`config.mk`:
```
export PLATFORM = asap7
export DESIGN_NAME = sensor_sample_scheduler
export DESIGN_NICKNAME = d
export VERILOG_FILES = /design/src/rtl/sensor_pkg.sv /design/src/rtl/period_timer.sv /design/src/rtl/sensor_sample_scheduler.sv
export SDC_FILE = /design/constraint.sdc
export NUM_CORES = 1
export LEC_CHECK = 0
export BUFFER_PORTS_ARGS = -buffer_cell BUFx2_ASAP7_75t_R
export CAP_MARGIN = 10
export CELL_PAD_IN_SITES_DETAIL_PLACEMENT = 0
export CELL_PAD_IN_SITES_GLOBAL_PLACEMENT = 1
export CORE_UTILIZATION = 52
export CORNER = TC
export CTS_CLUSTER_DIAMETER = 5
export DETAILED_ROUTE_END_ITERATION = 6
export PLACE_DENSITY = 0.89
export REMOVE_ABC_BUFFERS = 1
export SLEW_MARGIN = 20
export SYNTH_ARGS = -nofsm -noshare
export SYNTH_HDL_FRONTEND = slang
export SYNTH_SLANG_ARGS = --single-unit
```
`constraint.sdc`:
```
# times in ps, capacitances in fF
create_clock -name i_clk -period 1010 [get_ports i_clk]
set_input_delay 50.5 -clock i_clk [delete_from_list [all_inputs] [get_ports i_clk]]
set_output_delay 50.5 -clock i_clk [all_outputs]
set_load 0.5 [all_outputs]
```
`src/rtl/sensor_pkg.sv`:
```
// Shared types and constants for the sensor sample scheduler.
//   state_e       : scheduler FSM states
//   PktLen/IdxW   : packet length and byte-index width
//   Status*       : status byte values carried in packet byte 3
//   pkt_checksum  : 8-bit wrapping sum of hum, temp and status
package sensor_pkg;

  typedef enum logic [2:0] {
    StIdle     = 3'd0,
    StTrigger  = 3'd1,
    StWaitData = 3'd2,
    StSend     = 3'd3,
    StGap      = 3'd4
  } state_e;

  localparam int unsigned PktLen = 5;
  localparam int unsigned IdxW   = $clog2(PktLen);

  localparam logic [7:0] StatusOk      = 8'h00;
  localparam logic [7:0] StatusErr     = 8'h01;
  localparam logic [7:0] StatusTimeout = 8'h02;

  function automatic logic [7:0] pkt_checksum(input logic [7:0] hum,
                                              input logic [7:0] temp,
                                              input logic [7:0] status);
    return hum + temp + status;
  endfunction

endpackage

```
`src/rtl/period_timer.sv`:
```
// Free-running cycle counter with synchronous restart and hold.
//   i_clk, i_rst : clock, asynchronous active-high reset
//   i_run        : count enable; the counter holds its value while low
//   i_restart    : force the count back to 0 (wins over i_run)
//   o_expire     : high during the cycle the count sits at Limit-1 while running
module period_timer #(
  parameter int unsigned Limit = 2
) (
  input  logic i_clk,
  input  logic i_rst,
  input  logic i_run,
  input  logic i_restart,
  output logic o_expire
);

  localparam int unsigned CntW = (Limit > 1) ? $clog2(Limit) : 1;
  localparam logic [CntW-1:0] LastVal = CntW'(Limit - 1);

  logic [CntW-1:0] r_count;
  logic            w_at_last;

  assign w_at_last = (r_count == LastVal);
  // Independent of i_restart so the expiry can feed the restart decision without a loop.
  assign o_expire  = i_run & w_at_last;

  always_ff @(posedge i_clk or posedge i_rst) begin
    if (i_rst) begin
      r_count <= '0;
    end else if (i_restart) begin
      r_count <= '0;
    end else if (i_run) begin
      r_count <= w_at_last ? '0 : r_count + 1'b1;
    end
  end

endmodule

```
`src/rtl/sensor_sample_scheduler.sv`:
```
// Sequences DHT11 reads and frames each result as a 5-byte UART packet:
//   [SYNC_BYTE, hum, temp, status, chk]
// Ports:
//   i_clk, i_rst        : clock, asynchronous active-high reset
//   i_enable            : periodic sampling enable
//   i_force_sample      : one-cycle request for an immediate read
//   o_dht_start         : one-cycle start pulse to the reader
//   i_dht_valid/error   : reader result pulses; i_dht_hum/temp valid with i_dht_valid
//   o_uart_data/valid   : byte offered to the UART, i_uart_busy back-pressure
//   o_temp_latched      : last good temperature
//   o_sample_count      : packets completed (wrapping)
//   o_err_count         : errors plus timeouts (saturating)
//   o_busy              : scheduler not idle
module sensor_sample_scheduler
  import sensor_pkg::*;
#(
  parameter int unsigned CLK_HZ           = 12_000_000,
  parameter int unsigned SAMPLE_PERIOD_MS = 2000,
  parameter int unsigned TIMEOUT_MS       = 50,
  parameter logic [7:0]  SYNC_BYTE        = 8'hAA
) (
  input  logic        i_clk,
  input  logic        i_rst,
  input  logic        i_enable,
  input  logic        i_force_sample,
  output logic        o_dht_start,
  input  logic        i_dht_valid,
  input  logic        i_dht_error,
  input  logic [7:0]  i_dht_hum,
  input  logic [7:0]  i_dht_temp,
  output logic [7:0]  o_uart_data,
  output logic        o_uart_valid,
  input  logic        i_uart_busy,
  output logic [7:0]  o_temp_latched,
  output logic [15:0] o_sample_count,
  output logic [7:0]  o_err_count,
  output logic        o_busy
);

  // 64-bit intermediate: period_ms * clk_hz overflows 32 bits at real clock rates.
  localparam int unsigned PeriodCycles =
    32'((64'(SAMPLE_PERIOD_MS) * 64'(CLK_HZ)) / 64'd1000);
  localparam int unsigned TimeoutCycles =
    32'((64'(TIMEOUT_MS) * 64'(CLK_HZ)) / 64'd1000);
  localparam logic [IdxW-1:0] LastIdx = IdxW'(PktLen - 1);

  state_e          r_state, w_state_next;
  logic            r_pending;
  logic [IdxW-1:0] r_idx;
  logic            r_gap;
  logic [7:0]      r_hum, r_temp, r_status;
  logic [7:0]      r_temp_latched, r_err_count;
  logic [15:0]     r_sample_count;

  logic       w_period_exp, w_timeout, w_go, w_last_byte, w_gap_done;
  logic [7:0] w_chk, w_pkt_byte;

  assign w_go = (r_state == StIdle) &
                (i_force_sample | (i_enable & (w_period_exp | r_pending)));
  assign w_last_byte = (r_idx == LastIdx);
  assign w_gap_done  = (r_state == StGap) & r_gap;
  assign w_chk       = pkt_checksum(r_hum, r_temp, r_status);

  // Sample period: held at 0 while disabled, restarted as the FSM heads into TRIGGER
  // so the count reads 0 on the dht_start cycle.
  period_timer #(
    .Limit(PeriodCycles)
  ) u_period (
    .i_clk    (i_clk),
    .i_rst    (i_rst),
    .i_run    (i_enable),
    .i_restart(w_go | ~i_enable),
    .o_expire (w_period_exp)
  );

  period_timer #(
    .Limit(TimeoutCycles)
  ) u_timeout (
    .i_clk    (i_clk),
    .i_rst    (i_rst),
    .i_run    (r_state == StWaitData),
    .i_restart(r_state != StWaitData),
    .o_expire (w_timeout)
  );

  always_ff @(posedge i_clk or posedge i_rst) begin
    if (i_rst) begin
      r_state <= StIdle;
    end else begin
      r_state <= w_state_next;
    end
  end

  always_comb begin
    w_state_next = r_state;
    unique case (r_state)
      StIdle:     if (w_go) w_state_next = StTrigger;
      StTrigger:  w_state_next = StWaitData;
      StWaitData: if (i_dht_valid | i_dht_error | w_timeout) w_state_next = StSend;
      StSend:     if (!i_uart_busy) w_state_next = StGap;
      StGap:      if (r_gap) w_state_next = w_last_byte ? StIdle : StSend;
      default:    w_state_next = StIdle;
    endcase
  end

  always_comb begin
    o_dht_start  = 1'b0;
    o_uart_valid = 1'b0;
    o_uart_data  = '0;
    unique case (r_state)
      StTrigger: o_dht_start = 1'b1;
      StSend: begin
        o_uart_valid = 1'b1;
        o_uart_data  = w_pkt_byte;
      end
      default: ;
    endcase
  end

  always_comb begin
    w_pkt_byte = w_chk;
    case (r_idx)
      IdxW'(0): w_pkt_byte = SYNC_BYTE;
      IdxW'(1): w_pkt_byte = r_hum;
      IdxW'(2): w_pkt_byte = r_temp;
      IdxW'(3): w_pkt_byte = r_status;
      default:  w_pkt_byte = w_chk;
    endcase
  end

  always_ff @(posedge i_clk or posedge i_rst) begin
    if (i_rst) begin
      r_pending      <= 1'b0;
      r_idx          <= '0;
      r_gap          <= 1'b0;
      r_hum          <= '0;
      r_temp         <= '0;
      r_status       <= '0;
      r_temp_latched <= '0;
      r_err_count    <= '0;
      r_sample_count <= '0;
    end else begin
      // Single pending slot: requests while busy merge into it.
      if (w_go) begin
        r_pending <= 1'b0;
      end else if ((w_period_exp | i_force_sample) && (r_state != StIdle)) begin
        r_pending <= 1'b1;
      end

      if (r_state == StWaitData) begin
        r_idx <= '0;
        // Error beats valid when both pulse together.
        if (i_dht_error || (w_timeout && !i_dht_valid)) begin
          r_hum    <= '0;
          r_temp   <= '0;
          r_status <= i_dht_error ? StatusErr : StatusTimeout;
          if (r_err_count != 8'hFF) r_err_count <= r_err_count + 8'd1;
        end else if (i_dht_valid) begin
          r_hum          <= i_dht_hum;
          r_temp         <= i_dht_temp;
          r_status       <= StatusOk;
          r_temp_latched <= i_dht_temp;
        end
      end

      // Two-cycle gap: r_gap marks the second cycle.
      r_gap <= (r_state == StGap) & ~r_gap;

      if (w_gap_done) begin
        if (w_last_byte) begin
          r_sample_count <= r_sample_count + 16'd1;
        end else begin
          r_idx <= r_idx + 1'b1;
        end
      end
    end
  end

  assign o_temp_latched = r_temp_latched;
  assign o_sample_count = r_sample_count;
  assign o_err_count    = r_err_count;
  assign o_busy         = (r_state != StIdle);

endmodule

```
After elaboration in Yosys (flattened, before gate mapping)
Cells that the tools add are included.
- register bits after elaboration: 109
- latch bits: 0
- bits in writable memories: 0
- memory bits (read-only): 0
- bits of input ports: 23
- output and inout port bits: 43
- word-level logic and storage cells: 94
- memories kept: 0
- add/subtract/negate cells: 7
- multipliers: 0
- div/mod/pow operators: 0
- magnitude comparators: 0
- equal/unequal tests: 16
- shift-type cells: 0
- mux-type cells: 28
- bitwise operators: 15
- reduce and logical (&&, ||, !) cells: 16
- operators with widths (kind ; number):
    two-way mux 25 bit ; 3
    two-way mux 20 bit ; 3
    two-way mux 8 bit ; 7
    one-hot mux 8 bit (4 select lines) ; 1
    adder 25 x 1 -> 25 bit (second input constant) ; 1
    == test 25 bit (second input constant) ; 1
    two-way mux 3 bit ; 7
    adder 20 x 1 -> 20 bit (second input constant) ; 1
    == test 20 bit (second input constant) ; 1
    adder 16 x 1 -> 16 bit (second input constant) ; 1
    adder 8 bit ; 2
    one-hot mux 3 bit (5 select lines) ; 1
    == test 3 x 2 -> 1 bit (second input constant) ; 4
    adder 8 x 1 -> 8 bit (second input constant) ; 1
    inequality test 2 bit (second input constant) ; 4
    inequality test 8 bit (second input constant) ; 1
    nonzero test 2 bit ; 4
    AND 1 bit ; 6
    == test 3 x 1 -> 1 bit (second input constant) ; 2
    == test 3 bit (second input constant) ; 2
    logical NOT 3 bit ; 2
    OR 1 bit ; 6
    AND reduction 3 bit ; 2
    two-way mux 1 bit ; 4
    other kinds (10) ; 15

Depth between registers and ports, before layout
Gate-level depths: netlist (run 1).
- depth in word-level cells: 8
- mapped depth: 9

By module
Synthesis (run 1) repeated with hierarchy kept, for this count alone.
- cells, all modules: 626
- area total of the unflattened synthesis: 90.046 µm²
- modules (own cells, without submodules) (module ; times used ; cells each ; area each (µm²) ; sequential area each (µm²)):
    sensor_sample_scheduler ; 1 ; 360 ; 51.380 ; 21.987
    period_timer (u_period) ; 1 ; 137 ; 20.339 ; 9.477
    period_timer (u_timeout) ; 1 ; 129 ; 18.327 ; 7.582

Least setup slack after synthesis (run 1)
Ideal clock, no wire load.
- path kind: reg2out
- start point: reg r_temp[1]
- end point: out o_uart_data[7]
- data arrival time: 364.5 ps
- required time: 959.5 ps
- slack: 595.0 ps
- stages on the path, launching flop included: 10
- path buffers: 0
- path through: DFFASRHQNx1 FAx1 AND2x2 FAx1 OR3x1 AO21x1 OA211x2 AND3x1 OR3x1 OA21x2
- longest elaborated chain between the ends: 4
- RTL lines (item ; line ; text):
    start: declaration ; sensor_sample_scheduler.sv:51 ; logic [7:0] r_hum, r_temp, r_status;
    start signal: assignment ; sensor_sample_scheduler.sv:160 ; r_temp <= i_dht_temp;
    adder 8 bit (2 in series) ; sensor_pkg.sv:26 ; return hum + temp + status;
    one-hot mux 8 bit (4 select lines) ; sensor_sample_scheduler.sv:122 ; case (r_idx)
    two-way mux 8 bit ; sensor_sample_scheduler.sv:110 ; unique case (r_state)
    end: declaration ; sensor_sample_scheduler.sv:31 ; output logic [7:0] o_uart_data,
Every way passes these cells.

Final worst setup path (run 1)
Same ends and word-level chain as after synthesis.

==> results of run 1 <==
-- worst max-delay path, cell delays in order (launching register included) --
cell	delay (ps)
DFFASRHQNx1	77
FAx1	77
AND2x2	38
FAx1	29
OR3x1	40
AO21x1	21
OA211x2	41
AND3x1	19
OR3x1	28
OA21x2	23
BUFx2	18
-- metrics by stage --
step                instance area [µm²]  std cells
finish                             96.0        832
detailed placement                 92.8        799
floorplan                          85.2        641
global placement                   92.8        799
global route                       96.0        832
CTS                                95.7        828
-- sequential cells by signal (all words and copies together) (netlist names) --
name / flops
u_period.r_count: 25
u_timeout.r_count: 20
o_err_count: 8
r_gap: 1
r_temp: 8
o_sample_count: 16
r_pending: 1
r_idx: 3
r_state: 3
r_hum: 8
r_status: 2
o_temp_latched: 8
-- synthesized netlist by cell type --
cell type / n / area (µm²)
DFFASRHQNx1: 103 / 39.0
INVx1: 73 / 3.19
AND3x1: 47 / 4.11
NAND2x1: 36 / 3.15
OR3x1: 31 / 2.71
XNOR2x2: 29 / 4.65
AO21x1: 22 / 1.92
OA21x2: 22 / 2.25
OR2x2: 22 / 1.92
AND2x2: 21 / 1.84
AO22x1: 17 / 2.23
NOR2x1: 17 / 1.49
OR4x1: 17 / 1.74
BUFx2: 15 / 1.09
XOR2x2: 14 / 2.25
OAI21x1: 13 / 1.52
AND4x1: 11 / 1.12
OR5x1: 11 / 1.28
OA211x2: 10 / 1.17
OAI22x1: 4 / 0.583
AO32x1: 3 / 0.350
FAx1: 3 / 0.612
AND5x1: 2 / 0.233
BUFx3: 2 / 0.175
INVx2: 2 / 0.117
AO31x2: 1 / 0.233
AOI211x1: 1 / 0.175
AOI21x1: 1 / 0.117
AOI221x1: 1 / 0.204
BUFx4f: 1 / 0.117
BUFx6f: 1 / 0.146
INVx3: 1 / 0.0729
MAJx2: 1 / 0.131
OA22x2: 1 / 0.146
TIEHIx1: 1 / 0.0437
XNOR2x1: 1 / 0.175
-- final cells by class --
cell class                 count  share of cell area, %
timing repair buffer          83                   6.32
tie                          103                   4.70
tap                           92                   2.80
inverter                      76                   3.56
clock inverter                 6                  0.881
multi-input combinational    359                   39.9
clock buffer                  10                   1.14
sequential                   103                   40.7
-- how the worst max path moves through the flow --
stage / end / slack [ps] / cells after the start
global placement: o_uart_data[7] / 569 / 10
floorplan: o_uart_data[7] / 595 / 9
CTS: o_uart_data[7] / 481 / 10
finish: o_uart_data[7] / 480 / 10
global route: o_uart_data[5] / 462 / 9
detailed placement: o_uart_data[7] / 561 / 10
-- layer usage --
| layer | track usage, % | wire (µm) |
|---|---|---|
| M4 | 2.04 | 130 |
| M2 | 19.6 | 536 |
| M5 | 2.90 | 55 |
| M3 | 18.4 | 785 |
| M6 | 0 | 0 |
| M7 | 0 | 0 |
-- power by group --
group / switching, mW / leakage (nW) / internal [mW]
Clock: 0.0440 / 2.12 / 0.0234
Combinational: 0.0628 / 48.5 / 0.0681
Sequential: 0.0224 / 15.5 / 0.110
Total: 0.129 / 66.2 / 0.201
-- kinds of logic (layout without fill, tap and decap cells) --
| logic type | Yosys count | after routing |
|---|---|---|
| adder cells (fa/ha/maj) | 4 | 4 |
| AO/OA/AOI/OAI | 96 | 96 |
| buffers and inverters | 95 | 175 |
| other | 1 | 103 |
| XOR/XNOR | 44 | 44 |
| AND/OR/NAND/NOR | 215 | 215 |
| flip-flops | 103 | 103 |
==> metrics.md, run 1 <==
| Metric | Value |
|---|---|
| Clock Skew | `6.70 ps` |
| Fillers | `799` |
| Simple-gate share of the synthesized area | `23.8%` |
| Maximum clock insertion buffer count | `2` |
| Clock latency on the worst-skew pair | `69 ps` |
| Post-synthesis compound-gate area fraction | `13.2%` |
| Maximum level of the CTS H-tree | `3` |
| Sequential area share after synthesis | `47.4%` |
| Area enclosed by the die boundary | `213 µm²` |
| Post-synthesis average cell area | `0.147 µm²` |
| I/O Buffers | `65` |
| Clock-pin slew of the registers on the worst-case setup and hold paths | `34 ps` |
| Total of endpoints with negative setup slack in the final report | `0` |
| Routability cong. | `0.557` |
| Minimum setup slack in the final design | `480 ps` |
| #FFs+latches synth | `103` |
| Adder-cell area share of the yosys netlist | `0.903%` |
| Hold-fix buffers at CTS | `13` |
| Number of pins exceeding their max-slew limit in the final report | `0` |
| Number of violations of the max-capacitance limit | `0` |
| Ratio of final minimum period to clock period | `52.5%` |
| YS warnings | `1` |
| Number of distinct library cells after synthesis | `36` |
| Die width | `14.6 µm` |
| Final Hold Viols | `0` |
| Post-Route Hold Slack | `6.71 ps` |
| End of the worst register-to-register path | `o_sample_count[14]` |
| Post-cts resize count | `0` |
| F_max | `1890 MHz` |
| Global-route wire length before repair | `2470 µm` |
| Setup total negative slack | `0 ps` |
| Combinational family with the most area after synthesis | `simple AND/OR/NAND/NOR gates` |
| Crit path launch type | `flip-flop` |
| Via/cell ratio | `6.87` |
| Crit path max fanout | `3` |
| Detailed-route wire length | `1510 µm` |
| Data arrival time of the critical path | `479 ps` |
| Initial standard-cell utilization of the core | `52.9%` |
| Register area | `39.0 µm²` |
| Placement row count | `46` |
| Setup repair after global routing missed its margin | `no` |
| Area added between synthesis and finish | `16.6%` |
| Worst setup startpoint | `r_temp[1]` |
| Slew at the pin closest to its max-slew limit | `169 ps` |
| Routed WL per cell | `1.81 µm` |
| Final antenna diode count | `0` |
| Top-level I/O count | `66` |
| Worst supply voltage drop on vdd | `917 µV` |
| Final core utilization | `61.7%` |
| First-pass detailed-route iteration total | `4` |
| Crit path time final | `530 ps` |
| Number of global-route vias before repair | `5,348` |
| Area of the multi-input gates | `38.3 µm²` |
| Class of the tightest hold or removal check | `input pin to asynchronous set/reset pin` |
| Estimated wirelength of the detail-placed design | `1110 µm` |
| Static power due to leakage | `66.2 nW` |
| Overall power | `0.331 mW` |
| Cell count after synthesis | `558` |
| Flop2flop setup slack | `595 ps` |
| Outcome | `finished, final reports clean` |
| CORE AREA | `156 µm²` |
| Crit end category | `output port` |
| Rel. slew slack | `47.3%` |
| Congestion Overflow GR | `0` |
| Root buffer cell | `BUFx4` |
| Commonest cells after routing, fill and taps aside | `DFFASRHQNx1, TIEHIx1, BUFx2` |
| Gr usage total | `8.80%` |
| Xor/xnor cell area share of the yosys netlist | `8.59%` |
| Worst Setup Path Type | `flip-flop to output port` |
| Detailed-route DRC error count | `0` |
| Pin count of the biggest net entering global routing | `53` |
| Mapped cell area | `82.3 µm²` |
| Setup repair bufs after CTS | `0` |
| Minimum setup slack after placement | `561 ps` |
| Clock tree from TritonCTS | `built` |
| Data required time of the critical path | `960 ps` |
| Number of sinks handled by clock tree synthesis | `103` |
| Power per unit of standard cell area | `3450 nW/µm²` |
| Drt first-iter violations | `158` |
| Vertical extent of the die | `14.6 µm` |
| FF-to-FF Start | `r_idx[0]` |
| Vias after detailed routing | `5,717` |
| Number of cells traversed by the worst register-to-register path | `6` |
| Share of layout cells above drive strength 1 | `30.3%` |
| Remaining antenna violation count after routing | `0` |
| Post-layout net count | `761` |
| Number of buffers added by the clock tree synthesis step | `9` |
Note: power is estimated with default switching activity, not from simulation.
==> inputs of run 2 (changes only) <==
Settings changed: ABC_AREA from default to 1, CORE_UTILIZATION 52 to 44, PLACE_DENSITY 0.89 to 0.81.
Clock period 1010 ps to 440 ps, I/O delays scaled along.
==> run 2 against run 1 <==
Effect of this change: hold slack lost 3.3 ps; largest power group is now combinational cells; sequential share of layout area shrank 5.0 points; register-to-register slack lost 490 ps; largest cell class is now multi-input combinational cells; final area grew 14%; power grew 150%; die area grew 28%; non-clock buffer count grew 26.
==> metrics.md, run 2 <==
| Metric | Value |
|---|---|
| Gr usage total | `7.26% (-1.5 points)` |
| Share of layout cells above drive strength 1 | `27.7% (-2.6 points)` |
| Most frequent cells after synthesis | `INVx1, DFFASRHQNx1, NAND2x1` |
| Class of the tightest hold or removal check | `input pin to flip-flop` |
| Fraction of registers with async set/reset | `100% (unchanged)` |
| I/O Buffers | `65 (unchanged)` |
| Remaining antenna violation count after routing | `0 (unchanged)` |
| Maximum clock insertion buffer count | `2 (unchanged)` |
| Final non-filler cell total | `1,002 (+20%)` |
| Wire length on M2 | `641 µm (+20%)` |
| Dominant register cell in the synthesized netlist | `DFFASRHQNx1` |
| Placed instance count | `944 (+18%)` |
| Setup repair after global routing missed its margin | `yes` |
| Data arrival time of the critical path | `414 ps (-65 ps)` |
| Number of global-route vias before repair | `5,613 (+5.0%)` |
| Die width | `16.5 µm (+13%)` |
| Design Area, Final | `109 µm² (+14%)` |
| Top metal layer carrying routed signals | `M5` |
| Rel. slew slack | `38.6% (-8.8 points)` |
| Routed length on M4 | `99 µm (-24%)` |
| Drt first-iter violations | `118 (-25%)` |
| #FFs+latches synth | `103 (unchanged)` |
| Post-synthesis average cell area | `0.137 µm² (-7.1%)` |
| Final core utilization | `52.9% (-8.8 points)` |
| Most frequently used cell type in the post-synthesis netlist | `INVx1` |
| Static power due to leakage | `78.5 nW (+19%)` |
| Routed WL per cell | `1.55 µm (-14%)` |
| Number of pins exceeding their max-slew limit in the final report | `0 (unchanged)` |
| Detailed-route DRC error count | `0 (unchanged)` |
| Setup total negative slack | `0 ps (unchanged)` |
| Number of violations of the max-capacitance limit | `0 (unchanged)` |
| Outcome | `finished, final reports clean` |
| Vias after detailed routing | `5,987 (+4.7%)` |
| Ratio of final minimum period to clock period | `99.1%` |
| Data required time of the critical path | `418 ps (-542 ps)` |
| Commonest cells after routing, fill and taps aside | `INVx1, DFFASRHQNx1, TIEHIx1` |
| Detailed-route wire length | `1560 µm (+3.2%)` |
| Slew at the pin closest to its max-slew limit | `197 ps (+28.1 ps)` |
| Placement row count | `53 (+15%)` |
| Routability cong. | `0.562 (+0.93%)` |
| Root buffer cell | `BUFx4` |
| Worst supply voltage drop on vdd | `2220 µV (+140%)` |
| Estimated wirelength of the detail-placed design | `1190 µm (+7.6%)` |
| Crit path launch type | `flip-flop` |
| Area added between synthesis and finish | `17.9%` |
| Initial standard-cell utilization of the core | `44.8% (-8.1 points)` |
| Number of sinks handled by clock tree synthesis | `103 (unchanged)` |
| First-pass detailed-route iteration total | `4 (unchanged)` |
| Mapped cell area | `92.9 µm² (+13%)` |
| Sequential area share after synthesis | `42.0% (-5.4 points)` |
| Leading cell type in the layout, fill and taps excluded | `INVx1` |
| Clock latency on the worst-skew pair | `68 ps (about the same)` |
| Maximum level of the CTS H-tree | `3 (unchanged)` |
| Minimum setup slack after placement | `66.3 ps (-494 ps)` |
| Total placed instance area | `104 µm² (+13%)` |
| Congestion Overflow GR | `0 (unchanged)` |
| F_max | `2290 MHz` |
| Clock Skew | `5.95 ps (-0.743 ps)` |
| Number of buffers added by the clock tree synthesis step | `9 (unchanged)` |
| Clock tree from TritonCTS | `built` |
| Pin count of the biggest net entering global routing | `63 (+19%)` |
| Final Hold Viols | `0 (unchanged)` |
| M3 wire length | `764 µm (-2.7%)` |
| Number of distinct library cells after synthesis | `37 (+2.8%)` |
| Synth top area share | `42.0% (-5.4 points)` |
| Crit path max fanout | `3 (unchanged)` |
| Top reg by flops | `u_period.r_count` |
| Top-level I/O count | `66 (unchanged)` |
| Library cell occupying the most area in the post-synthesis netlist | `DFFASRHQNx1` |
| YS warnings | `1 (unchanged)` |
| Final antenna diode count | `0 (unchanged)` |
| Post-Route Hold Slack | `3.42 ps (-3.29 ps)` |
| Overall power | `0.815 mW (+150%)` |
| Total of endpoints with negative setup slack in the final report | `0 (unchanged)` |
| Area enclosed by the die boundary | `273 µm² (+28%)` |
| Vertical extent of the die | `16.5 µm (+13%)` |
| Top post-synthesis cells by area | `DFFASRHQNx1, NAND2x1, XOR2x2` |
| Post-layout net count | `917 (+20%)` |
| Worst Setup Path Type | `flip-flop to output port` |
| CORE AREA | `207 µm² (+33%)` |
| Crit path time final | `436 ps` |
| Crit end category | `output port` |
| Global-route wire length before repair | `2570 µm (+4.2%)` |
| Power per unit of standard cell area | `7440 nW/µm² (+120%)` |
| Clock-pin slew of the registers on the worst-case setup and hold paths | `32 ps (-2 ps)` |
| Cell count after synthesis | `678 (+22%)` |
| Largest register FFs | `25 (unchanged)` |
| Via/cell ratio | `5.98 (-13%)` |
| Minimum setup slack in the final design | `3.88 ps (-476 ps)` |
-- run 2: cell count changes in the layout (fill, tap and decap cells not counted), sizes merged, moves of 10 or more --
cell	delta
XOR2	+23
AND2	+10
XNOR2	-20
AO22	-15
OR3	-20
NAND2	+47
BUF	+27
OR4	-16
OR2	-20
OAI21	+33
OA21	-10
NOR2	+64
AOI21	+25
INV	+49
-- run 2: repair_timing --
item	4_1_cts	5_1_grt
hold endpoints to repair	61	4
pin swaps	1	6
hold buffers	32	4
setup buffers	4	2
setup endpoints to repair	2	3
resized for setup	0	2
-- run 2: critical path, cell delays in order (launching register included) --
cell	delay [ps]
DFFASRHQNx1	75
FAx1	80
NAND2x1	29
INVx1	16
FAx1	33
AOI21x1	18
OAI21x1	22
OAI21x1	14
NOR2x1	12
OAI21x1	11
AOI21x1	15
BUFx3	21
-- run 2: metal layers --
metal  track usage, %  up-vias
M7                  0        -
M6                  0        0
M5               2.37        0
M4               1.45       50
M3               14.3      222
M2               17.5     3284
M1                  -     2431
-- run 2: kinds of logic (layout without fill, tap and decap cells) --
kind of cell,count (synthesis),count (layout),synth area share (%)
DFF,103,103,42.0
xor gates and xnor gates,47,47,8.12
other,1,103,0.0471
adders and majority gates,4,4,0.801
AOI/OAI and AO/OA,118,118,14.0
buffers and inverters,135,251,7.10
and+or+nand+nor,270,270,27.9
-- run 2: report_power, final --
group          leakage, nW  internal [mW]  switching, mW
combinational         61.5          0.166          0.201
sequential            15.1          0.247         0.0500
clock                 1.98         0.0536         0.0971
total                 78.5          0.467          0.348
-- run 2: path summary, 6_finish.rpt --
kind                                   start  cells past startpoint  slack [ps]              endpoint
max in group asynchronous              i_rst                      4         308        o_err_count[1]
min reg2reg                o_sample_count[9]                      1          57     o_sample_count[9]
max                                r_temp[1]                     11           4        o_uart_data[7]
min in group asynchronous              i_rst                      3           8  u_period.r_count[17]
min                            i_dht_temp[4]                      5           3             r_temp[4]
max reg2reg                   o_err_count[0]                      6         103        o_err_count[0]
-- run 2: area by class of cell --
cell class                 instances  area [µm²]
clock inverter                     5       0.700
tie                              103        4.51
tap                              106        3.09
clock buffer                      11        1.17
sequential                       103        39.0
timing repair buffer             109        8.15
inverter                         126        5.64
multi-input combinational        439        47.2
fill                            1143        97.6
==> inputs of run 3 (changes only) <==
Settings changed: PLACE_DENSITY 0.81 to default, PLACE_DENSITY_LB_ADDON from default to 0.3.
==> run 3 against run 2 <==
Effect of this change: the flow now finishes with violations (negative hold slack); hold slack got worse by 15 ps; die area did not move; clock-buffer cell count fell by 1; worst setup slack improved by 2.1 ps; core utilization rose by 0.35 points; register-to-register slack got worse by 2 ps; critical path depth did not move; via count rose by 3.6%; first-iteration DRC count fell by 10%; largest cell class unchanged; largest power group unchanged.
==> metrics.md, run 3 (synthesis gave the netlist of run 2 again) <==
| Metric | Value |
|---|---|
| Outcome | `finished, violations left` |
| Failing checks | `negative hold slack` |
| Data required time of the critical path | `418 ps (about the same)` |
| Remaining antenna violation count after routing | `0 (unchanged)` |
| Number of pins exceeding their max-slew limit in the final report | `0 (unchanged)` |
| Maximum clock insertion buffer count | `2 (unchanged)` |
| CORE AREA | `207 µm² (unchanged)` |
| Clock tree from TritonCTS | `built` |
| Total of endpoints with negative setup slack in the final report | `0 (unchanged)` |
| Drt first-iter violations | `106 (-10%)` |
| Routability cong. | `0.561 (-0.21%)` |
| Data arrival time of the critical path | `412 ps (-2 ps)` |
| Gr usage total | `7.69% (+0.43 points)` |
| Vias after detailed routing | `6,201 (+3.6%)` |
| Initial standard-cell utilization of the core | `44.8% (unchanged)` |
| Overall power | `0.827 mW (+1.5%)` |
| Static power due to leakage | `79.1 nW (+0.72%)` |
| Number of global-route vias before repair | `6,015 (+7.2%)` |
| Setup total negative slack | `0 ps (unchanged)` |
| Number of buffers added by the clock tree synthesis step | `9 (unchanged)` |
| Total placed instance area | `104 µm² (unchanged)` |
| Commonest cells after routing, fill and taps aside | `INVx1, BUFx2, DFFASRHQNx1, TIEHIx1, NAND2x1` |
| Congestion Overflow GR | `0 (unchanged)` |
| Power per unit of standard cell area | `7500 nW/µm² (+0.83%)` |
| Maximum level of the CTS H-tree | `3 (unchanged)` |
| Largest register FFs | `25 (unchanged)` |
| Number of violations of the max-capacitance limit | `0 (unchanged)` |
| Pin count of the biggest net entering global routing | `57 (-9.5%)` |
| Clock Skew | `6.16 ps (+0.209 ps)` |
| Vertical extent of the die | `16.5 µm (unchanged)` |
| Number of sinks handled by clock tree synthesis | `103 (unchanged)` |
| Via/cell ratio | `6.15 (+3.0%)` |
| Final antenna diode count | `0 (unchanged)` |
| I/O Buffers | `65 (unchanged)` |
| FF-to-FF Start | `o_err_count[1]` |
| Root buffer cell | `BUFx4` |
| Placement row count | `53 (unchanged)` |
| Top reg by flops | `u_period.r_count` |
| Crit end category | `output port` |
| Global-route wire length before repair | `2740 µm (+6.7%)` |
| Routed length on M4 | `97 µm (-2.0%)` |
| Post-layout net count | `923 (+0.65%)` |
| Crit path time final | `434 ps (-2.09 ps)` |
| Rel. slew slack | `36.1% (-2.4 points)` |
| Routed WL per cell | `1.64 µm (+5.7%)` |
| Slew at the pin closest to its max-slew limit | `204 ps (+7.81 ps)` |
| Die width | `16.5 µm (unchanged)` |
| Number of cells traversed by the worst register-to-register path | `6 (unchanged)` |
| Detailed-route wire length | `1660 µm (+6.4%)` |
| Estimated wirelength of the detail-placed design | `1270 µm (+6.1%)` |
| Clock latency on the worst-skew pair | `69 ps (about the same)` |
| Class of the tightest hold or removal check | `input pin to asynchronous set/reset pin` |
| Fillers | `1,125 (-1.6%)` |
| Post-Route Hold Slack | `-11.7 ps (-15.1 ps)` |
| Share of layout cells above drive strength 1 | `28.2% (+0.48 points)` |
| Setup repair after global routing missed its margin | `yes` |
| Clock-pin slew of the registers on the worst-case setup and hold paths | `34 ps (+2 ps)` |
| F_max | `2300 MHz (+0.48%)` |
| Placed instance count | `944 (unchanged)` |
| Ratio of final minimum period to clock period | `98.6% (-0.48 points)` |
| Worst setup startpoint | `r_temp[1]` |
| Area added between synthesis and finish | `18.7%` |
| Final non-filler cell total | `1,008 (+0.60%)` |
| Worst supply voltage drop on vdd | `2520 µV (+14%)` |
| Design Area, Final | `110 µm² (+0.65%)` |
| Worst Setup Path Type | `flip-flop to output port` |
| Wire length on M2 | `635 µm (-0.94%)` |
| Area enclosed by the die boundary | `273 µm² (unchanged)` |
| Top-level I/O count | `66 (unchanged)` |
| M3 wire length | `877 µm (+15%)` |
| First-pass detailed-route iteration total | `2 (-2)` |
| Crit path launch type | `flip-flop` |
| Final Hold Viols | `5 (+5)` |
| Leading cell type in the layout, fill and taps excluded | `INVx1` |
| Crit path max fanout | `3 (unchanged)` |
| Detailed-route DRC error count | `0 (unchanged)` |
## run 3: cell count changes in the layout (fill, tap and decap cells not counted), sizes merged
cell,delta
BUF,+5
CKINVDC,+1
## run 3: cell type report
type	count	area (µm²)	area share [%]
repair buffers	115	8.60	7.81
clock inverters	6	1.04	0.939
tie cells	103	4.51	4.09
well taps	106	3.09	2.80
inverters	126	5.64	5.12
flip-flops and latches	103	39.0	35.4
multi-input cells	439	47.2	42.8
clock buffers	10	1.09	0.992
## run 3: report_power, final
part	internal [mW]	leakage [nW]	switching, mW
registers	0.247	15.1	0.0509
clock network	0.0536	2.08	0.103
logic	0.167	61.9	0.205
## run 3: metal layers
layer / global-route usage, % / vias up / share of wire (%)
M1: - / 2444 / -
M2: 17.1 / 3474 / 38
M3: 16.6 / 224 / 53
M4: 1.52 / 59 / 5.9
M5: 2.10 / 0 / 2.8
M6: 0 / 0 / 0
M7: 0 / - / 0
## run 3: path summary, 6_finish.rpt
path / slack [ps] / endpoint
max reg2reg: 101 / o_err_count[0]
min in group i_clk: 3 / r_hum[5]
min reg2reg: 57 / o_sample_count[9]
max: 6 / o_uart_data[7]
max in group asynchronous: 310 / u_timeout.r_count[11]
min: -12 / o_temp_latched[0]
## run 3: through the flow
stage                     utilization (%)  setup slack [ps]
after floorplan                         -               101
final                                53.2              5.97
after global placement               50.4              70.4
after detailed placement             50.4              61.0
after CTS                            52.9             0.279
after global routing                 53.2             -16.8
## run 3: what timing repair did
action	in CTS	in global routing
gates resized for setup	0	3
pin swaps	3	5
hold endpoints to repair	83	6
setup endpoints to repair	2	3
hold buffers	36	6
setup buffers	5	1
## run 3: critical path, cell delays in order, from the launching register on
cell and delay [ps]:
DFFASRHQNx1 75, FAx1 79, NAND2x1 26, INVx1 16
FAx1 32, AOI21x1 18, OAI21x1 23, OAI21x1 15
NOR2x1 13, OAI21x1 11, AOI21x1 14, BUFx3 21
